===== src/rtl/topic_pkg.sv =====
// Shared types and defaults for the topic tracker slice.
package topic_pkg;

    typedef enum logic [1:0] {
        ACCUM  = 2'd0,
        SCAN   = 2'd1,
        COMMIT = 2'd2
    } state_e;

    localparam int unsigned DECAY_CLEAR = 0;
    localparam int unsigned DECAY_HALVE = 1;

    localparam int unsigned DEF_N_PAT  = 6;
    localparam int unsigned DEF_PAT_W  = 3;
    localparam int unsigned DEF_VOTE_W = 3;

endpackage


===== src/rtl/topic_tracker_if.sv =====
// Episode-memory side inputs and topic outputs of the tracker.
interface topic_tracker_if
    import topic_pkg::*;
#(
    parameter int unsigned PAT_W  = DEF_PAT_W,
    parameter int unsigned VOTE_W = DEF_VOTE_W
);
    logic              theta_tick;
    logic              delta_tick;
    logic              ep_valid;
    logic [PAT_W-1:0]  ep_winner;
    logic [PAT_W-1:0]  topic_winner;
    logic [VOTE_W-1:0] topic_strength;
    logic              topic_valid;
    logic              topic_changed;
    logic              busy;
    logic              overrun;

    modport master (
        output theta_tick, delta_tick, ep_valid, ep_winner,
        input  topic_winner, topic_strength, topic_valid, topic_changed, busy, overrun
    );

    modport slave (
        input  theta_tick, delta_tick, ep_valid, ep_winner,
        output topic_winner, topic_strength, topic_valid, topic_changed, busy, overrun
    );
endinterface


===== src/rtl/topic_tracker_sat_vote_bank.sv =====
// Vote register file: per-entry saturating increment, clear/halve decay, read port.
module sat_vote_bank
    import topic_pkg::*;
#(
    parameter int unsigned N_PAT      = DEF_N_PAT,
    parameter int unsigned PAT_W      = DEF_PAT_W,
    parameter int unsigned VOTE_W     = DEF_VOTE_W,
    parameter int unsigned DECAY_MODE = DECAY_CLEAR
) (
    input  logic              clk,
    input  logic              rst_n,
    input  logic              inc_en_i,
    input  logic [PAT_W-1:0]  inc_idx_i,
    input  logic              decay_en_i,
    input  logic [PAT_W-1:0]  rd_idx_i,
    output logic [VOTE_W-1:0] rd_val_o
);
    logic [VOTE_W-1:0] vote_q [N_PAT];
    logic [VOTE_W-1:0] vote_d [N_PAT];

    // Decay first, then apply the increment to the post-decay value.
    always_comb begin
        for (int unsigned i = 0; i < N_PAT; i++) begin
            vote_d[i] = vote_q[i];
            if (decay_en_i) begin
                vote_d[i] = (DECAY_MODE == DECAY_HALVE) ? (vote_q[i] >> 1) : '0;
            end
            if (inc_en_i && (inc_idx_i == PAT_W'(i)) && !(&vote_d[i])) begin
                vote_d[i] = vote_d[i] + VOTE_W'(1);
            end
        end
    end

    // Vote storage with asynchronous clear.
    always_ff @(posedge clk or negedge rst_n) begin
        if (!rst_n) begin
            for (int unsigned i = 0; i < N_PAT; i++) begin
                vote_q[i] <= '0;
            end
        end else begin
            vote_q <= vote_d;
        end
    end

    // Read mux for the sequential scan.
    always_comb begin
        rd_val_o = '0;
        for (int unsigned i = 0; i < N_PAT; i++) begin
            if (rd_idx_i == PAT_W'(i)) begin
                rd_val_o = vote_q[i];
            end
        end
    end
endmodule


===== src/rtl/topic_tracker.sv =====
// Topic tracker: windowed vote accumulation, sequential argmax scan, gated commit.
module topic_tracker
    import topic_pkg::*;
#(
    parameter int unsigned N_PAT      = DEF_N_PAT,
    parameter int unsigned PAT_W      = DEF_PAT_W,
    parameter int unsigned VOTE_W     = DEF_VOTE_W,
    parameter int unsigned STAB_THR   = 3,
    parameter int unsigned DECAY_MODE = DECAY_CLEAR
) (
    input logic              clk,
    input logic              rst_n,
    topic_tracker_if.slave   bus
);
    state_e            state_q, state_d;
    logic [PAT_W-1:0]  scan_idx_q, scan_idx_d;
    logic [VOTE_W-1:0] max_val_q, max_val_d;
    logic [PAT_W-1:0]  max_idx_q, max_idx_d;
    logic              pend_v_q, pend_v_d;
    logic [PAT_W-1:0]  pend_idx_q, pend_idx_d;
    logic              overrun_q, overrun_d;
    logic [PAT_W-1:0]  winner_q, winner_d;
    logic [VOTE_W-1:0] strength_q, strength_d;
    logic              valid_q, valid_d;
    logic              changed_q, changed_d;
    logic              busy_q, busy_d;

    logic              vote_take;
    logic              inc_en;
    logic [PAT_W-1:0]  inc_idx;
    logic              decay_en;
    logic [VOTE_W-1:0] rd_val;

    assign vote_take = bus.theta_tick && bus.ep_valid && (32'(bus.ep_winner) < N_PAT);

    sat_vote_bank #(
        .N_PAT      (N_PAT),
        .PAT_W      (PAT_W),
        .VOTE_W     (VOTE_W),
        .DECAY_MODE (DECAY_MODE)
    ) u_bank (
        .clk        (clk),
        .rst_n      (rst_n),
        .inc_en_i   (inc_en),
        .inc_idx_i  (inc_idx),
        .decay_en_i (decay_en),
        .rd_idx_i   (scan_idx_q),
        .rd_val_o   (rd_val)
    );

    // Next-state, scan datapath, busy-event handling and commit decisions.
    always_comb begin
        state_d    = state_q;
        scan_idx_d = scan_idx_q;
        max_val_d  = max_val_q;
        max_idx_d  = max_idx_q;
        pend_v_d   = pend_v_q;
        pend_idx_d = pend_idx_q;
        overrun_d  = overrun_q;
        winner_d   = winner_q;
        strength_d = strength_q;
        valid_d    = valid_q;
        changed_d  = 1'b0;
        inc_en     = 1'b0;
        inc_idx    = bus.ep_winner;
        decay_en   = 1'b0;
        case (state_q)
            ACCUM: begin
                inc_en = vote_take;
                if (bus.delta_tick) begin
                    state_d    = SCAN;
                    scan_idx_d = '0;
                    max_val_d  = '0;
                    max_idx_d  = '0;
                end
            end
            SCAN: begin
                if (rd_val > max_val_q) begin
                    max_val_d = rd_val;
                    max_idx_d = scan_idx_q;
                end
                if (scan_idx_q == PAT_W'(N_PAT - 1)) begin
                    state_d = COMMIT;
                end else begin
                    scan_idx_d = scan_idx_q + PAT_W'(1);
                end
                if (vote_take) begin
                    if (!pend_v_q) begin
                        pend_v_d   = 1'b1;
                        pend_idx_d = bus.ep_winner;
                    end else begin
                        overrun_d = 1'b1;
                    end
                end
                if (bus.delta_tick) begin
                    overrun_d = 1'b1;
                end
            end
            COMMIT: begin
                strength_d = max_val_q;
                if (32'(max_val_q) >= STAB_THR) begin
                    winner_d  = max_idx_q;
                    valid_d   = 1'b1;
                    changed_d = (max_idx_q != winner_q) || !valid_q;
                end
                decay_en = 1'b1;
                // The pending slot is drained here, so a first vote arriving in
                // this cycle goes straight into the bank instead of the slot.
                if (pend_v_q) begin
                    inc_en  = 1'b1;
                    inc_idx = pend_idx_q;
                    if (vote_take) begin
                        overrun_d = 1'b1;
                    end
                end else begin
                    inc_en = vote_take;
                end
                pend_v_d = 1'b0;
                if (bus.delta_tick) begin
                    overrun_d = 1'b1;
                end
                state_d = ACCUM;
            end
            default: begin
                state_d = ACCUM;
            end
        endcase
        busy_d = (state_d != ACCUM);
    end

    // Register FSM state, scan context, pending vote and all outputs.
    always_ff @(posedge clk or negedge rst_n) begin
        if (!rst_n) begin
            state_q    <= ACCUM;
            scan_idx_q <= '0;
            max_val_q  <= '0;
            max_idx_q  <= '0;
            pend_v_q   <= 1'b0;
            pend_idx_q <= '0;
            overrun_q  <= 1'b0;
            winner_q   <= '0;
            strength_q <= '0;
            valid_q    <= 1'b0;
            changed_q  <= 1'b0;
            busy_q     <= 1'b0;
        end else begin
            state_q    <= state_d;
            scan_idx_q <= scan_idx_d;
            max_val_q  <= max_val_d;
            max_idx_q  <= max_idx_d;
            pend_v_q   <= pend_v_d;
            pend_idx_q <= pend_idx_d;
            overrun_q  <= overrun_d;
            winner_q   <= winner_d;
            strength_q <= strength_d;
            valid_q    <= valid_d;
            changed_q  <= changed_d;
            busy_q     <= busy_d;
        end
    end

    assign bus.topic_winner   = winner_q;
    assign bus.topic_strength = strength_q;
    assign bus.topic_valid    = valid_q;
    assign bus.topic_changed  = changed_q;
    assign bus.busy           = busy_q;
    assign bus.overrun        = overrun_q;
endmodule


===== src/flat_wrapper.sv =====
// flat-port wrapper written by rule: the top's interface ports become plain ports
module topic_tracker_flat import topic_pkg::*;
#(
    parameter int unsigned N_PAT      = DEF_N_PAT,
    parameter int unsigned PAT_W      = DEF_PAT_W,
    parameter int unsigned VOTE_W     = DEF_VOTE_W,
    parameter int unsigned STAB_THR   = 3,
    parameter int unsigned DECAY_MODE = DECAY_CLEAR
)
  (clk, rst_n, bus_theta_tick, bus_delta_tick, bus_ep_valid, bus_ep_winner, bus_topic_winner, bus_topic_strength, bus_topic_valid, bus_topic_changed, bus_busy, bus_overrun);
  topic_tracker_if #(.PAT_W(PAT_W), .VOTE_W(VOTE_W)) bus_i ();
  input logic clk;
  input logic rst_n;
  input wire logic [$bits(bus_i.theta_tick)-1:0] bus_theta_tick;
  input wire logic [$bits(bus_i.delta_tick)-1:0] bus_delta_tick;
  input wire logic [$bits(bus_i.ep_valid)-1:0] bus_ep_valid;
  input wire logic [$bits(bus_i.ep_winner)-1:0] bus_ep_winner;
  output wire logic [$bits(bus_i.topic_winner)-1:0] bus_topic_winner;
  output wire logic [$bits(bus_i.topic_strength)-1:0] bus_topic_strength;
  output wire logic [$bits(bus_i.topic_valid)-1:0] bus_topic_valid;
  output wire logic [$bits(bus_i.topic_changed)-1:0] bus_topic_changed;
  output wire logic [$bits(bus_i.busy)-1:0] bus_busy;
  output wire logic [$bits(bus_i.overrun)-1:0] bus_overrun;
  assign bus_i.theta_tick = bus_theta_tick;
  assign bus_i.delta_tick = bus_delta_tick;
  assign bus_i.ep_valid = bus_ep_valid;
  assign bus_i.ep_winner = bus_ep_winner;
  assign bus_topic_winner = bus_i.topic_winner;
  assign bus_topic_strength = bus_i.topic_strength;
  assign bus_topic_valid = bus_i.topic_valid;
  assign bus_topic_changed = bus_i.topic_changed;
  assign bus_busy = bus_i.busy;
  assign bus_overrun = bus_i.overrun;
  topic_tracker #(.N_PAT(N_PAT), .PAT_W(PAT_W), .VOTE_W(VOTE_W), .STAB_THR(STAB_THR), .DECAY_MODE(DECAY_MODE)) u_core (.clk(clk), .rst_n(rst_n), .bus(bus_i));
endmodule

===== config.mk =====
export PLATFORM = ihp-sg13g2
export DESIGN_NAME = topic_tracker_flat
export DESIGN_NICKNAME = d
export VERILOG_FILES = /design/src/rtl/topic_pkg.sv /design/src/rtl/topic_tracker_if.sv /design/src/rtl/topic_tracker_sat_vote_bank.sv /design/src/rtl/topic_tracker.sv /design/src/flat_wrapper.sv
export SDC_FILE = /design/constraint.sdc
export NUM_CORES = 1
export LEC_CHECK = 0
export BUFFER_PORTS_ARGS = -buffer_cell sg13g2_buf_2
export CORE_MARGIN = 25
export CORE_UTILIZATION = 40
export DETAILED_ROUTE_END_ITERATION = 10
export GPL_ROUTABILITY_DRIVEN = 0
export SYNTH_ARGS = -nofsm -noshare
export SYNTH_HDL_FRONTEND = slang
export SYNTH_HIERARCHICAL = 1
export SYNTH_SLANG_ARGS = --single-unit

===== constraint.sdc =====
create_clock -name clk -period 1.8 [get_ports clk]
set_input_delay 0.09 -clock clk [delete_from_list [all_inputs] [get_ports clk]]
set_output_delay 0.09 -clock clk [all_outputs]
set_load 0.02 [all_outputs]

# == Word level (Yosys, flattened, before mapping) ==
# Cells that the tools add are included.
# op_classes
addsub,7
magnitude_cmp,3
n_eq_ne,21
mux,43
reduce_logical,40
# ops
operator,n
$mux W3,24
$reduce_and A3 Y1,8
$add A3 B1 Y3 const B,7
$pmux W3 S2,3
$logic_and A1 B1 Y1,14
$eq A3 B2 Y1 const B,4
$eq A3 B3 Y1 const B,4
$ne A3 B2 Y1 const B,4
$mux W1,10
$logic_not A1 Y1,7
$eq A3 B1 Y1 const B,2
$logic_not A3 Y1,2
$pmux W1 S2,3
$reduce_and A2 Y1,3
$reduce_bool A2 Y1,3
$reduce_and A5 Y1,1
$mux W2,2
$ne A2 B1 Y1 const B,2
$ne A2 B2 Y1 const B,2
$pmux W2 S2,1
$ge A3 B2 Y1 const B,1
$gt A3 B3 Y1,1
$lt A3 B3 Y1 const B,1
$ne A3 B3 Y1,1
4 further kinds,4
# word_totals
ff_bits,43
input_bits,8
out_inout_bits,10

# == Logic depth before layout (Yosys ltp) ==
# Gate-level depths: netlist of the first run.
# logic_depth
ltp_word,10
depth_mapped,9

# == Modules after synthesis ==
# Netlist of the first run, hierarchy kept.
# by_module_without_submodules
module,instances,cells_each,area_each_um2,seq_area_each_um2
topic_tracker,1,110,2151.8,1224.7
sat_vote_bank,1,117,1881.5,881.8

# == Least setup slack after synthesis of the first run ==
# No wires, ideal clock.
# synth_path
path_kind,reg-to-reg
startpoint,register u_core.scan_idx_q[0]
endpoint,register u_core.max_idx_q[0]
setup_time_ns,0.118
arrival_ns,1.201
t_required_ns,1.682
slack_ns,0.480
path_stages_with_launch,9
n_path_buf,1
cell_sequence,dfrbpq_1 -> buf_2 -> inv_1 -> mux4_1 -> o21ai_1 -> inv_1 -> a221oi_1 -> a21oi_2 -> mux2_1
# synth_between
elab_chain_len,10
elab_cells_between_ends,17
classes_between,order compare: 1; eq/ne: 6; mux: 8; reduce/logical: 2
# synth_lines
element,line_no,rtl
start: declaration,topic_tracker.sv:16,"logic [PAT_W-1:0] scan_idx_q, scan_idx_d;"
start signal: assignment,topic_tracker.sv:148,scan_idx_q <= scan_idx_d;
$logic_not A3 Y1,topic_tracker_sat_vote_bank.sv:49,if (rd_idx_i == PAT_W'(i)) begin
$mux W3 (5 in a row),topic_tracker_sat_vote_bank.sv:49,
$mux W3 (*),topic_tracker_sat_vote_bank.sv:49,
via u_core.rd_val[2],topic_tracker.sv:32,logic [VOTE_W-1:0] rd_val;
$gt A3 B3 Y1 (*),topic_tracker.sv:78,if (rd_val > max_val_q) begin
$ne A2 B1 Y1 (no line) (*),-,
$reduce_and A3 Y1 (no line) (*),-,
end signal: assignment,topic_tracker.sv:150,max_idx_q <= max_idx_d;
end: declaration,topic_tracker.sv:18,"logic [PAT_W-1:0] max_idx_q, max_idx_d;"
# Mark *: on every way through the listed nets, which the timed path passes. The rest lies on a longest branch. The select of a mux whose other input is x is not followed.
# A chain may end at the register's enable or synchronous reset.

# == Final worst setup path of the first run ==
# layout_path
startpoint,register u_core.scan_idx_q[0]
endpoint,register u_core.max_val_q[0]
# layout_between
elab_chain_len,10
elab_cells_between_ends,17
classes_between,order compare: 1; eq/ne: 6; mux: 8; reduce/logical: 2
# layout_lines
element,line_no,rtl
$logic_not A3 Y1,topic_tracker_sat_vote_bank.sv:49,
$mux W3 (5 in a row),topic_tracker_sat_vote_bank.sv:49,
$mux W3 (*),topic_tracker_sat_vote_bank.sv:49,
via u_core.rd_val[2],topic_tracker.sv:32,
$gt A3 B3 Y1 (*),topic_tracker.sv:78,
$ne A2 B1 Y1 (no line) (*),-,
$reduce_and A3 Y1 (no line) (*),-,
end signal: assignment,topic_tracker.sv:149,max_val_q <= max_val_d;
end: declaration,topic_tracker.sv:17,"logic [VOTE_W-1:0] max_val_q, max_val_d;"
# Marked as above.

==> impl_metrics.tcl, run 1 <==
set metrics [dict create \
    antenna_found_initial 0 \
    utilization 0.447 \
    clockBufferDepth 2 \
    wire_per_inst_um 23.9 \
    die_x_um 150 \
    rr_startpoint "u_core/scan_idx_q[0]" \
    yosys-top-cells-count "43 x dfrbpq_1, 23 x a21oi_1, 21 x inv_1" \
    ff2ff_path_depth 7 \
    drive_gt1_frac 0.153 \
    placed_area_um2 4230 \
    synth_cells 227 \
    yosysWarnings 5 \
    grt_max_degree 9 \
    critical_path_peak_fanout 4 \
    postCtsHoldBufs 0 \
    use_metal3 0.0671 \
    use_metal4 0.00103 \
    synthMuxAreaShare 0.110 \
    setup_viol 0 \
    fin_skew_ns 0.00483 \
    num_antenna_cells 0 \
    drv_cap 0 \
    clk_latency_ns 0.23 \
    rsz0062_at_grt "no" \
    register_area_um2 2110 \
    drt-pass1-iter-count 4 \
    fmax_mhz 733 \
    worst_r2r_endpoint "u_core/max_val_q[0]" \
    overflow 0 \
    drv_fanout 0 \
    vias 1644 \
    io-pin-count 18 \
    finalCriticalPeriod_ns 1.36 \
    synth_area_um2 4030 \
    n_fill_cell 599 \
    numCtsBuffers 9 \
    core-area_um2 9810 \
    ir_worst_vdd_mv 4.10 \
    critical_path_class "flop to flop" \
    die_area_um2 22600 \
    worstMarginPinSlew_ns 0.292 \
    grt_pass1_wl_um 10400 \
    synth_nets 235 \
    regToRegSetupSlack_ns 0.44 \
    period_share 0.758 \
    cts_tree "built" \
    cp.required_ns 1.91 \
    ys.flop_type "dfrbpq_1" \
    tap_cells 0 \
    ys_seq_area_frac 0.522 \
    maxSlewViolCount 0 \
    yosysMostFrequentCell "dfrbpq_1" \
    wirelength_um 6400 \
    cts.sinks 43 \
    whs_path_depth 2 \
    cp-start-kind "flop" \
    grt_use_metal2 0.106 \
    synth_compound_area_frac 0.121 \
    end_kind "flop" \
    yosys.area.top_type "dfrbpq_1" \
    die_h_um 150 \
    ys_types 31 \
    cts-root-buf "buf_4" \
    viasPerCell 6.13 \
    rows 26 \
    final_hold_viol_count 0 \
    drc 0 \
    fin_area_um2 4380 \
    syn_area_per_cell_um2 17.8 \
    port_buffers 17 \
    hp-start "bus_ep_winner[0]" \
    start_util 0.411 \
    synth_xor_area_frac 0.0108 \
    area_growth_pct 8.68 \
    hold_class "input port to flop" \
    relSlewSlack 0.884 \
    cp.arrival_ns 1.48 \
    power_density_nw_per_um2 764 \
    htree_levels 3 \
    synth_top_cell_area_share 0.522 \
    whs_endpoint "u_core/pend_idx_q[0]" \
    cts_setup_buffers 0 \
    yosys.area_share.simple 0.188 \
    hpwl_um 4900 \
    grt_use_total 0.0423 \
    cts.clk_slew.worst_paths_ns 0.05 \
    synth_area_leaders "dfrbpq_1 52%, mux2_1 8.1%, a21oi_1 5.2%" \
    busiest_layer "Metal2" \
    outcome "complete, no violations" \
    drt_iter0_drc 68 \
    ys_ff_latch 43 \
    antenna_left 0 \
    setup-tns-final_ns 0 \
    synth_comb_area_leader "simple AND/OR/NAND/NOR gates" \
    multi_input_area_um2 1730 \
    p_leak_nw 356 \
    grt_pass1_vias 1716 \
    final_nets 273 \
    ctsResizeCount 0 \
]
[layout make-up]
class / instances / share of cell area
Clock inverter: 5 / 0.00621
Clock buffer: 9 / 0.0298
Sequential cell: 43 / 0.481
Multi-Input combinational cell: 157 / 0.396
Timing Repair Buffer: 32 / 0.0600
Inverter: 22 / 0.0277
[power breakdown]
group          switching (W)  internal [W]
clock network       0.000216      0.000192
logic               0.000489      0.000457
registers           0.000198       0.00180
[worst max-delay path: stages, from the launching register on]
cell and delay (ns):
dfrbpq_1 0.22, inv_1 0.07, mux4_1 0.23, o21ai_1 0.17
inv_1 0.08, a221oi_1 0.19, a21oi_2 0.14, mux2_1 0.15
[logic make-up after synthesis]
logic type	Yosys count
multiplexers	23
AND/OR/NAND/NOR	81
AO/OA/AOI/OAI	50
XOR/XNOR	3
buffers and inverters	27
flip-flops	43
[worst max path at each step]
stage	slack (ns)	start	cells after the start	endpoint
2_1_floorplan	0.48	u_core/scan_idx_q[0]	8	u_core/max_idx_q[0]
3_3_place_gp	0.48	u_core/scan_idx_q[0]	7	u_core/max_idx_q[2]
3_5_place_dp	0.46	u_core/scan_idx_q[0]	7	u_core/max_val_q[0]
4_1_cts	0.44	u_core/scan_idx_q[0]	7	u_core/max_val_q[0]
5_1_grt	0.32	u_core/scan_idx_q[0]	7	u_core/max_idx_q[2]
6_report	0.44	u_core/scan_idx_q[0]	7	u_core/max_val_q[0]
[routing by layer]
layer | routed length [um] | share of wire
Metal2 | 3310 | 0.52
Metal4 | 196 | 0.031
Metal5 | 0 | 0
Metal3 | 2890 | 0.45
[placed cells by master, fill, tap and decap left out]
cell      instances
dfrbpq_1         43
inv_1            26
a21oi_1          23
mux2_1           18
o21ai_1          18
buf_2            17
buf_1            15
nand2_1          13
nor2_1           11
buf_4             9
nor2b_1           9
nand3_1           8
nor3_1            8
and2_1            5
nand2b_1          5
and4_1            5
mux2_2            4
nor2_2            4
or2_1             4
a22oi_1           4
xnor2_1           3
nand4_1           3
a221oi_1          2
nand3b_1          2
a21oi_2           2
nor3_2            2
inv_2             1
nand2_2           1
nand2b_2          1
a21o_1            1
mux4_1            1
[through the flow]
step                      setup WS (ns)  hold WS [ns]  cells  total power (W)
after detailed placement          0.462         0.280    254          0.00296
after floorplan                   0.480         0.187    227          0.00271
final                             0.435        0.0749    268          0.00335
after global placement            0.478         0.278    254          0.00295
after CTS                         0.439        0.0614    268          0.00338
after global routing              0.317        0.0506    268          0.00357
[registers in the layout, indices dropped and copies added (netlist names), 2 cells and up]
| signal | cells |
|---|---|
| u_core/max_idx_q | 3 |
| u_core/pend_idx_q | 3 |
| u_core/scan_idx_q | 3 |
| u_core/max_val_q | 3 |
| u_core/state_q | 2 |
| u_core/bus.topic_strength | 3 |
| u_core/u_bank/vote_q | 18 |
| u_core/bus.topic_winner | 3 |
No activity file was read; power rests on OpenSTA's default activity.
==> run 2, diff against run 1 <==
==> constraint.sdc (replaced) <==
create_clock -name clk -period 1.1 [get_ports clk]
set_input_delay 0.055 -clock clk [delete_from_list [all_inputs] [get_ports clk]]
set_output_delay 0.055 -clock clk [all_outputs]
set_load 0.02 [all_outputs]
==> impl_metrics.tcl, run 2 (same netlist as run 1, synthesis figures left out) <==
set metrics [dict create \
    wirelength_um 7500 \
    start_util 0.411 \
    utilization 0.522 \
    postCtsHoldBufs 0 \
    n_fill_cell 571 \
    cts.sinks 43 \
    dp_cells 301 \
    drc 0 \
    drive_gt1_frac 0.258 \
    area_growth_pct 27.0 \
    viasPerCell 5.78 \
    relSlewSlack 0.909 \
    cp-start-kind "flop" \
    placed_area_um2 4620 \
    fin_area_um2 5120 \
    period_share 1.21 \
    drt-pass1-iter-count 4 \
    grt_pass1_vias 1895 \
    worstMarginPinSlew_ns 0.228 \
    critical_path_class "flop to flop" \
    worst_slack_ns -0.236 \
    regMostFlops "u_core/u_bank/vote_q" \
    grt_use_total 0.0466 \
    hpwl_um 5510 \
    overflow 0 \
    rows 26 \
    fmax_mhz 749 \
    cts.clk_slew.worst_paths_ns 0.05 \
    multi_input_area_um2 1850 \
    post_layout_nonfiller_instances 341 \
    p_leak_nw 317 \
    mostFrequentLayoutCell "buf_1" \
    port_buffers 17 \
    critical_path_peak_fanout 5 \
    wire_per_inst_um 22.0 \
    fin_skew_ns 0.00432 \
    rsz0062_at_grt "yes" \
    htree_levels 3 \
    setup_viol 23 \
    die_x_um 150 \
    drt_iter0_drc 82 \
    power_density_nw_per_um2 1190 \
    vias 1972 \
    tap_cells 0 \
    mostFrequentLayoutCells "72 x buf_1, 38 x dfrbpq_1, 29 x buf_2" \
    die_area_um2 22600 \
    io-pin-count 18 \
    die_h_um 150 \
    antenna_found_initial 0 \
    core-area_um2 9810 \
    grt_pass1_wl_um 11400 \
    outcome "finished with violations" \
    violations "setup timing" \
    ir_worst_vdd_mv 10.3 \
    largest_reg_flops 18 \
    cts_tree "built" \
    finalCriticalPeriod_ns 1.34 \
    numCtsBuffers 9 \
    maxSlewViolCount 0 \
    drv_fanout 0 \
    register_area_um2 2120 \
    cp.arrival_ns 1.45 \
    grt_max_degree 9 \
    clockBufferDepth 2 \
    setup-tns-final_ns -2.44 \
    cp.required_ns 1.21 \
    cts-root-buf "buf_4" \
    final_hold_viol_count 0 \
    antenna_left 0 \
    end_kind "flop" \
    num_antenna_cells 0 \
    hold_class "input port to flop" \
    clk_latency_ns 0.23 \
    drv_cap 0 \
    final_nets 346 \
    power_w 0.00608 \
]
==> run 2: repair_timing <==
item	CTS	global route
gates resized for setup	16	16
setup buffers	15	12
endpoints found under the setup margin	23	30
cloned	0	0
pin swaps	22	14
==> run 2: final cells by class <==
cell class | count | share of cell area
Clock buffer | 9 | 0.0255
Clock inverter | 5 | 0.00531
Inverter | 22 | 0.0262
Multi-Input combinational cell | 157 | 0.360
Sequential cell | 43 | 0.413
Timing Repair Buffer | 105 | 0.170
==> run 2: through the flow <==
| stage | hold WS (ns) | setup slack (ns) |
|---|---|---|
| after CTS | 0.0257 | -0.157 |
| after detailed placement | 0.276 | -0.211 |
| after global placement | 0.267 | -0.162 |
| after floorplan | 0.152 | -0.144 |
| final | 0.0379 | -0.236 |
| after global routing | 0.00980 | -0.287 |
==> run 2: final timing paths <==
path / start / endpoint / slack (ns) / cells past startpoint
max in group asynchronous: rst_n / u_core/bus.overrun / 0.72 / 2
max reg2reg: u_core/scan_idx_q[1] / u_core/max_idx_q[1] / -0.24 / 8
min: bus_ep_winner[0] / u_core/pend_idx_q[0] / 0.04 / 2
max: u_core/scan_idx_q[1] / u_core/max_idx_q[1] / -0.24 / 8
min in group asynchronous: rst_n / u_core/u_bank/vote_q[6] / 0.08 / 1
min reg2reg: u_core/bus.topic_strength[1] / u_core/bus.topic_strength[1] / 0.29 / 2
==> run 2: critical path: stages (launching register included) <==
cell	delay (ns)
dfrbpq_2	0.23
mux2_1	0.19
a221oi_1	0.14
a21oi_1	0.08
nand2b_1	0.08
buf_1	0.09
o21ai_1	0.08
a21oi_2	0.14
mux2_1	0.19
==> run 2: per-layer routing <==
layer	track usage	routed length, um	vias to the layer above
Metal1	-	-	1049
Metal2	0.117	4010	867
Metal3	0.0716	3180	56
Metal4	0.00392	318	0
Metal5	0	0	-
==> run 2: power breakdown <==
part | switching [W] | internal, W
clock | 0.000340 | 0.000314
combinational | 0.00110 | 0.00109
sequential | 0.000283 | 0.00296
==> run 3, diff against run 2 <==
--- a/config.mk
+++ b/config.mk
@@ -10,6 +10,7 @@
 export CORE_UTILIZATION = 40
 export DETAILED_ROUTE_END_ITERATION = 10
 export GPL_ROUTABILITY_DRIVEN = 0
+export SKIP_LAST_GASP = 1
 export SYNTH_ARGS = -nofsm -noshare
 export SYNTH_HDL_FRONTEND = slang
 export SYNTH_HIERARCHICAL = 1
==> impl_metrics.tcl, run 3 (same netlist as run 1, synthesis figures left out) <==
set metrics [dict create \
    cp-start-kind "flop" \
    drc 0 \
    critical_path_class "flop to flop" \
    outcome "finished with violations" \
    core-area_um2 9810 \
    crit_slowest_cell "mux4_1" \
    die_h_um 150 \
    die_area_um2 22600 \
    crit_family "compound AO/OA/AOI/OAI gates" \
    worst_r2r_endpoint "u_core/max_idx_q[1]" \
    violations "setup timing" \
    drt_iter0_drc 103 \
    cp.depth 7 \
    fin_area_um2 5120 \
    hpwl_um 5510 \
    hold_class "input port to flop" \
    cts.clk_slew.worst_paths_ns 0.05 \
    drt-pass1-iter-count 4 \
    regToRegSetupSlack_ns -0.24 \
    num_antenna_cells 0 \
    endpoint "u_core/max_idx_q[1]" \
    clockBufferDepth 2 \
    worstSetupStartpoint "u_core/scan_idx_q[0]" \
    maxSlewViolCount 0 \
    finalCriticalPeriod_ns 1.34 \
    use_metal4 0.00392 \
    grt_pass1_vias 1895 \
    cts-root-buf "buf_4" \
    mostFrequentLayoutCells "73 x buf_1, 38 x dfrbpq_1, 28 x buf_2" \
    cts_tree "built" \
    grt_use_metal2 0.117 \
    regMostFlops "u_core/u_bank/vote_q" \
    wire_per_inst_um 21.9 \
    cp.arrival_ns 1.45 \
    ff2ff_path_depth 7 \
    busiest_layer "Metal2" \
    mostFrequentLayoutCell "buf_1" \
    clk_latency_ns 0.23 \
    antenna_found_initial 0 \
    largest_reg_flops 18 \
    cp.required_ns 1.21 \
    overflow 0 \
    antenna_left 0 \
    max_stage_delay_ns 0.23 \
    setup_viol 23 \
    viasPerCell 5.78 \
    crit_chain "inv_4, mux4_1, o21ai_1, inv_1, a221oi_1, a21oi_2, mux2_1" \
    cts.sinks 43 \
    worst_slack_ns -0.241 \
    final_nets 346 \
    relSlewSlack 0.909 \
    placed_area_um2 4620 \
    use_metal3 0.0716 \
    worstMarginPinSlew_ns 0.229 \
    drive_gt1_frac 0.255 \
    start_util 0.411 \
    end_kind "flop" \
    grt_pass1_wl_um 11400 \
    grt_max_degree 9 \
    setup-tns-final_ns -2.46 \
    critical_path_peak_fanout 4 \
    period_share 1.22 \
    ir_worst_vdd_mv 10.3 \
    grt_use_total 0.0466 \
    drv_cap 0 \
    vias 1971 \
    port_buffers 17 \
    io-pin-count 18 \
    p_leak_nw 317 \
    htree_levels 3 \
    tap_cells 0 \
    drv_fanout 0 \
    rr_startpoint "u_core/scan_idx_q[0]" \
    numCtsBuffers 9 \
    power_density_nw_per_um2 1190 \
    wirelength_um 7470 \
    fin_skew_ns 0.00452 \
    die_x_um 150 \
    timing.critical_path.buf_inv 2 \
    final_hold_viol_count 0 \
    area_growth_pct 27.0 \
    rsz0062_at_grt "yes" \
    fmax_mhz 746 \
    rows 26 \
]
-- run 3: final cells by class --
class                      instances  area [um2]
sequential                        43        2120
timing repair buffer             105         869
inverter                          22         134
clock inverter                     5        27.2
fill                             571        4690
multi-input combinational        157        1850
clock buffer                       9         131
-- run 3: power by group --
part           internal [W]  switching [W]  total (W)
Clock              0.000314       0.000339   0.000653
Combinational       0.00109        0.00110    0.00219
Sequential          0.00296       0.000283    0.00324
-- run 3: how the worst min path moves through the flow --
stage	startpoint	to	slack, ns	cells past startpoint
final	bus_ep_winner[0]	u_core/pend_idx_q[0]	0.04	2
after global routing	bus_ep_winner[0]	u_core/pend_idx_q[0]	0.01	2
after CTS	bus_ep_winner[0]	u_core/pend_idx_q[0]	0.03	2
after detailed placement	bus_ep_winner[0]	u_core/pend_idx_q[0]	0.28	2
after global placement	bus_ep_winner[0]	u_core/pend_idx_q[0]	0.27	2
after floorplan	rst_n	u_core/bus.busy	0.15	0
-- run 3: worst reg2reg max path, stage by stage (launching register included) --
cell and delay, ns:
dfrbpq_2 0.20, inv_4 0.03, mux4_1 0.23, o21ai_1 0.17, inv_1 0.09, a221oi_1 0.20
a21oi_2 0.15, mux2_1 0.16
-- run 3: per-layer routing --
layer,wire length (um),part of all wire,vias up
Metal2,3870,0.52,857
Metal1,-,-,1051
Metal3,3160,0.42,61
Metal4,396,0.053,2
Metal5,35,0.0047,-
-- run 3: repair_timing --
item,in CTS,in global routing
pin swaps,21,14
hold buffers,0,0
gates resized for setup,16,15
endpoints found under the setup margin,23,30
setup buffers,15,12
-- run 3: stage by stage --
stage,power [W],util,setup WS (ns),std cells,hold slack [ns]
floorplan,0.00450,-,-0.144,227,0.152
global placement,0.00510,0.471,-0.162,301,0.267
detailed placement,0.00515,0.471,-0.211,301,0.276
CTS,0.00598,0.504,-0.157,329,0.0257
global route,0.00645,0.522,-0.287,341,0.00980
finish,0.00608,0.522,-0.241,341,0.0405
